==> config.mk <==
export PLATFORM = ihp-sg13g2
export DESIGN_NAME = calc_entry_controller
export DESIGN_NICKNAME = d
export VERILOG_FILES = /design/src/rtl/calc_entry_controller.sv
export SDC_FILE = /design/constraint.sdc
export NUM_CORES = 1
export LEC_CHECK = 0
export BUFFER_PORTS_ARGS = -buffer_cell sg13g2_buf_2
export CAP_MARGIN = 25
export CORE_MARGIN = 22
export CORE_UTILIZATION = 45
export CTS_BUF_LIST = sg13g2_buf_8
export DETAILED_ROUTE_END_ITERATION = 6
export HOLD_SLACK_MARGIN = 0.1
export PLACE_DENSITY_LB_ADDON = 0.25
export SKIP_LAST_GASP = 1
export SYNTH_ARGS = -nofsm -noshare
export SYNTH_HDL_FRONTEND = slang
export SYNTH_SLANG_ARGS = --single-unit
==> constraint.sdc <==
create_clock -name clk -period 5.2 [get_ports clk]
set_input_delay 0.78 -clock clk [delete_from_list [all_inputs] [get_ports clk]]
set_output_delay 0.78 -clock clk [all_outputs]
set_load 0.005 [all_outputs]
==> src/rtl/calc_entry_controller.sv <==
// Calculator key-entry and sequencing FSM: builds decimal operands from keypad
// codes, issues ALU requests and tracks the displayed value / error flag.
module calc_entry_controller #(
  parameter int WIDTH = 16
) (
  input  logic             clk,
  input  logic             rst_n,
  input  logic [4:0]       i_key_data,
  input  logic             i_key_valid,
  output logic             o_key_ready,
  output logic [WIDTH-1:0] o_alu_a,
  output logic [WIDTH-1:0] o_alu_b,
  output logic [1:0]       o_alu_op,
  output logic             o_alu_valid,
  input  logic             i_alu_ready,
  input  logic             i_res_valid,
  input  logic [WIDTH-1:0] i_res_value,
  input  logic             i_res_error,
  output logic [WIDTH-1:0] o_disp_value,
  output logic             o_disp_error
);

  typedef enum logic [2:0] {
    ENTER_A, OP_PEND, ENTER_B, ISSUE, WAIT_RES, RESULT, ERROR
  } state_t;

  state_t           r_state, w_state_nx;
  logic [WIDTH-1:0] r_a, r_b, w_a_nx, w_b_nx;
  logic [1:0]       r_op, r_next_op, w_op_nx, w_next_op_nx;
  logic             r_chain, w_chain_nx;
  logic [WIDTH-1:0] r_disp, w_disp_nx;
  logic             r_err, w_err_nx;

  logic             w_acc, w_is_dig, w_dig_ok, w_is_ac, w_is_op, w_is_eq;
  logic [3:0]       w_dig;
  logic [1:0]       w_key_op;
  logic [WIDTH+3:0] w_a_ext, w_b_ext;
  logic             w_a_fit, w_b_fit;

  assign o_key_ready = (r_state != ISSUE) && (r_state != WAIT_RES);
  assign w_acc       = i_key_valid && o_key_ready;

  assign w_is_dig = ~i_key_data[4];
  assign w_dig    = i_key_data[3:0];
  assign w_dig_ok = w_is_dig && (w_dig <= 4'd9);
  assign w_is_ac  = (i_key_data == 5'b10000);
  assign w_is_op  = (i_key_data >= 5'b10001) && (i_key_data <= 5'b10100);
  assign w_is_eq  = (i_key_data == 5'b10101);
  assign w_key_op = i_key_data[1:0] - 2'd1;

  // old*10 + d computed 4 bits wider so overflow shows in the top bits
  assign w_a_ext = ({4'b0, r_a} << 3) + ({4'b0, r_a} << 1) + {{WIDTH{1'b0}}, w_dig};
  assign w_b_ext = ({4'b0, r_b} << 3) + ({4'b0, r_b} << 1) + {{WIDTH{1'b0}}, w_dig};
  assign w_a_fit = (w_a_ext[WIDTH+3:WIDTH] == 4'd0);
  assign w_b_fit = (w_b_ext[WIDTH+3:WIDTH] == 4'd0);

  always_ff @(posedge clk or negedge rst_n) begin
    if (!rst_n) begin
      r_state   <= ENTER_A;
      r_a       <= '0;
      r_b       <= '0;
      r_op      <= 2'b00;
      r_next_op <= 2'b00;
      r_chain   <= 1'b0;
      r_disp    <= '0;
      r_err     <= 1'b0;
    end else begin
      r_state   <= w_state_nx;
      r_a       <= w_a_nx;
      r_b       <= w_b_nx;
      r_op      <= w_op_nx;
      r_next_op <= w_next_op_nx;
      r_chain   <= w_chain_nx;
      r_disp    <= w_disp_nx;
      r_err     <= w_err_nx;
    end
  end

  always_comb begin
    w_state_nx   = r_state;
    w_a_nx       = r_a;
    w_b_nx       = r_b;
    w_op_nx      = r_op;
    w_next_op_nx = r_next_op;
    w_chain_nx   = r_chain;
    if (w_acc && w_is_ac) begin
      w_a_nx     = '0;
      w_b_nx     = '0;
      w_op_nx    = 2'b00;
      w_state_nx = ENTER_A;
    end else begin
      case (r_state)
        ENTER_A: begin
          if (w_acc && w_dig_ok && w_a_fit) w_a_nx = w_a_ext[WIDTH-1:0];
          else if (w_acc && w_is_op) begin
            w_op_nx    = w_key_op;
            w_b_nx     = '0;
            w_state_nx = OP_PEND;
          end
        end
        OP_PEND: begin
          if (w_acc && w_dig_ok) begin
            w_b_nx     = {{(WIDTH-4){1'b0}}, w_dig};
            w_state_nx = ENTER_B;
          end else if (w_acc && w_is_op) w_op_nx = w_key_op;
        end
        ENTER_B: begin
          if (w_acc && w_dig_ok && w_b_fit) w_b_nx = w_b_ext[WIDTH-1:0];
          else if (w_acc && w_is_eq) begin
            w_chain_nx = 1'b0;
            w_state_nx = ISSUE;
          end else if (w_acc && w_is_op) begin
            w_chain_nx   = 1'b1;
            w_next_op_nx = w_key_op;
            w_state_nx   = ISSUE;
          end
        end
        ISSUE: if (i_alu_ready) w_state_nx = WAIT_RES;
        WAIT_RES: begin
          if (i_res_valid) begin
            if (i_res_error) w_state_nx = ERROR;
            else if (r_chain) begin
              w_a_nx     = i_res_value;
              w_op_nx    = r_next_op;
              w_b_nx     = '0;
              w_state_nx = OP_PEND;
            end else begin
              w_a_nx     = i_res_value;
              w_state_nx = RESULT;
            end
          end
        end
        RESULT: begin
          if (w_acc && w_dig_ok) begin
            w_a_nx     = {{(WIDTH-4){1'b0}}, w_dig};
            w_state_nx = ENTER_A;
          end else if (w_acc && w_is_op) begin
            w_op_nx    = w_key_op;
            w_b_nx     = '0;
            w_state_nx = OP_PEND;
          end
        end
        default: ;
      endcase
    end
  end

  // display follows the destination state; held while a request is in flight
  always_comb begin
    w_disp_nx = r_disp;
    w_err_nx  = (w_state_nx == ERROR);
    case (w_state_nx)
      ENTER_A, OP_PEND, RESULT: w_disp_nx = w_a_nx;
      ENTER_B:                  w_disp_nx = w_b_nx;
      ERROR:                    w_disp_nx = '0;
      default:                  ;
    endcase
  end

  assign o_alu_a      = r_a;
  assign o_alu_b      = r_b;
  assign o_alu_op     = r_op;
  assign o_alu_valid  = (r_state == ISSUE);
  assign o_disp_value = r_disp;
  assign o_disp_error = r_err;

endmodule

==> flow_summary_export.csv <==
group,metric,value,unit
cts,clockRootBuffer,"buf_8",
route,routed_wl,32.2,mm
power,p_clk_frac,0.166,
die,die_w,211,um
timing,finalCritPeriodShare,0.667,
synthesis,ys.flop_type,"dfrbpq_1",
power,power_leakage,928,nW
placed_design,dp_cells,1155,
critical_path,worstPathArrival,3550,ps
grt,grt_start_max_net_pins,17,
die,dieHeight,211,um
cells_and_area,fillCellCount,1781,
critical_path,critPathKind,"input port to flip-flop",
cells_and_area,seq_area,2790,um^2
timing,drv_fanout,1,
synthesis,synth_area,12600,um^2
cells_and_area,final_cell_area,13600,um^2
cts,htree_levels,4,
worst_hold_path,hold_start,"r_next_op[0]",
timing,hold_slack,289,ps
cts,clockBufferDepth,2,
grt,grt_pass1_vias,7627,
critical_path,crit_required,5280,ps
cells_and_area,stdcell_count,1179,
grt,grt_pass1_wl,49.7,mm
timing,period_needed,3470,ps
critical_path,crit_path_end_kind,"flip-flop",
timing,worst_clock_skew,4.60,ps
die,start_util,0.453,
grt,grt_use_metal4,0.00220,
route,drc,0,
job,cap_violations,0,
critical_path,r2r_slack,2170,ps
timing,setup_violations,0,
grt,track_usage,0.0947,
cells_and_area,final_util,0.488,
timing,max-slew-margin-rel,0.853,
status,violations,"fanout limit",
grt,grt_overflow,0,
cells_and_area,multi_input_area,8550,um^2
power,p_int,1.40,mW
timing,slew_violations,0,
cts,cts_sinks,57,
placed_design,io_buffers,79,
power,pwr-share-seq,0.362,
cells_and_area,layout-drive-gt1-share,0.0831,
synthesis,syn-num-nets,1091,
critical_path,crit_start,"i_key_data[2]",
grt,use_metal2,0.251,
power,p_sw_frac,0.384,
timing,worst_pin_slew,369,ps
die,boundaryPins,80,
placed_design,dp_slack,1610,ps
cells_and_area,final_cell_mix,"o21ai_1, buf_1, nand2_1, nor2_1, a21oi_1",
worst_hold_path,hold_class,"flip-flop to flip-flop",
timing,rsz0062_at_grt,"false",
synthesis,avgSynthCellArea,11.8,um^2
die,tap_cells,0,
route,num_vias,7961,
cts,clk-insertion-delay-late,220,ps
power,p_total,2.28,mW
synthesis,yosys_warnings,1,
cells_and_area,area_growth,7.85,%
placed_design,dp_hpwl,26.5,mm
cts,cts_tree,"done",
power,switchingPower,0.875,mW
cells_and_area,nets,1201,
die,core_area,27800,um^2
placed_design,post_dp_cell_area,13100,um^2
grt,use_metal3,0.139,
status,status,"finished with violations",
power,power_density,168,nW/um^2
die,die-area,44600,um^2
route,wl_per_cell,27.3,um
synthesis,ys_seq_area_frac,0.222,
critical_path,crit_fanout,8,
cts,cts_buffers,17,
synthesis,ys_seq_elements,57,
route,drtIter0Drc,534,
power,peakVddDrop,3480,uV
cts,cts.clk_slew.worst_paths,30,ps
route,dr.pass1.iters,6,
critical_path,r2r-start,"o_alu_a[3]",
timing,hold_viol_final,0,
cts,ctsResizeCount,0,
timing,tns,0,ps
critical_path,worstSetupStartpointType,"input port",
cts,hold_buffers,0,
cells_and_area,diodes,0,
cts,cts_setup_buffers,0,
timing,fmax,288,MHz
die,rows,44,
grt,grt_antenna_before_repair,0,
synthesis,synthesis.instances,1064,
power,pwr-share-comb,0.472,
route,via_per_inst,6.75,
synthesis,synth_cell_types,32,
route,ant_nets,0,
placed_design,place_congestion,0.505,
timing,fin_ws,1730,ps
grt,grt-busiest-layer,"Metal2",
[logic make-up after synthesis]
group	Yosys count	synth area share
AOI/OAI and AO/OA	315	0.259
xor gates and xnor gates	72	0.0831
buffers and inverters	146	0.0983
DFF	57	0.222
muxes	9	0.0130
and+or+nand+nor	465	0.324
[cells in the mapped netlist (36+ instances only)]
cell type,n,share of area
a21oi_1,82,0.059
a22oi_1,52,0.045
and2_1,36,0.026
buf_1,51,0.029
dfrbpq_1,57,0.22
inv_1,44,0.019
nand2_1,107,0.062
nand2b_1,36,0.026
nand3_1,42,0.030
nor2_1,91,0.053
o21ai_1,114,0.082
xnor2_1,50,0.058
[worst paths after layout]
| path | cells past startpoint | endpoint |
|---|---|---|
| setup / recovery | 15 | o_disp_value[0] |
| hold / removal | 2 | r_next_op[0] |
| setup reg to reg | 14 | o_disp_value[0] |
| hold reg to reg | 2 | r_next_op[0] |
| max in group asynchronous | 4 | o_alu_a[0] |
| min in group asynchronous | 1 | o_disp_value[14] |
[power groups by stage]
stage | logic [mW] | clock network [mW] | registers [mW]
floorplan | 0.837 | 0 | 0.774
global placement | 1.06 | 0 | 0.830
detailed placement | 1.06 | 0 | 0.829
CTS | 1.07 | 0.380 | 0.824
global route | 1.19 | 0.399 | 0.839
finish | 1.08 | 0.379 | 0.824
[critical path, stage by stage]
cell	delay (ps)
buf_2	70
buf_1	140
buf_1	220
a21o_1	170
and4_1	190
o21ai_1	150
a221oi_1	290
nand4_1	190
and4_1	130
a221oi_1	340
and3_1	290
buf_1	220
o21ai_1	130
a21o_1	120
a221oi_1	120
[metal layers]
metal | wire length [um] | vias up
Metal3 | 13600 | 245
Metal4 | 1610 | 2
Metal2 | 17000 | 3722
Metal5 | 8 | -
Metal1 | - | 3992
[cell type report]
cell class / count / share of cell area
multi-input cells: 861 / 0.630
flip-flops and latches: 57 / 0.206
repair buffers: 193 / 0.114
clock buffers: 17 / 0.0296
inverters: 44 / 0.0177
clock inverters: 7 / 0.00281
[state kept, by name, indices dropped and copies added, names as in the netlist]
signal        cells
o_alu_b          16
r_next_op         2
o_alu_a          16
o_disp_value     16
r_state           3
r_chain           1
o_alu_op          2
o_disp_error      1
Note: power is estimated with default switching activity, not from simulation.
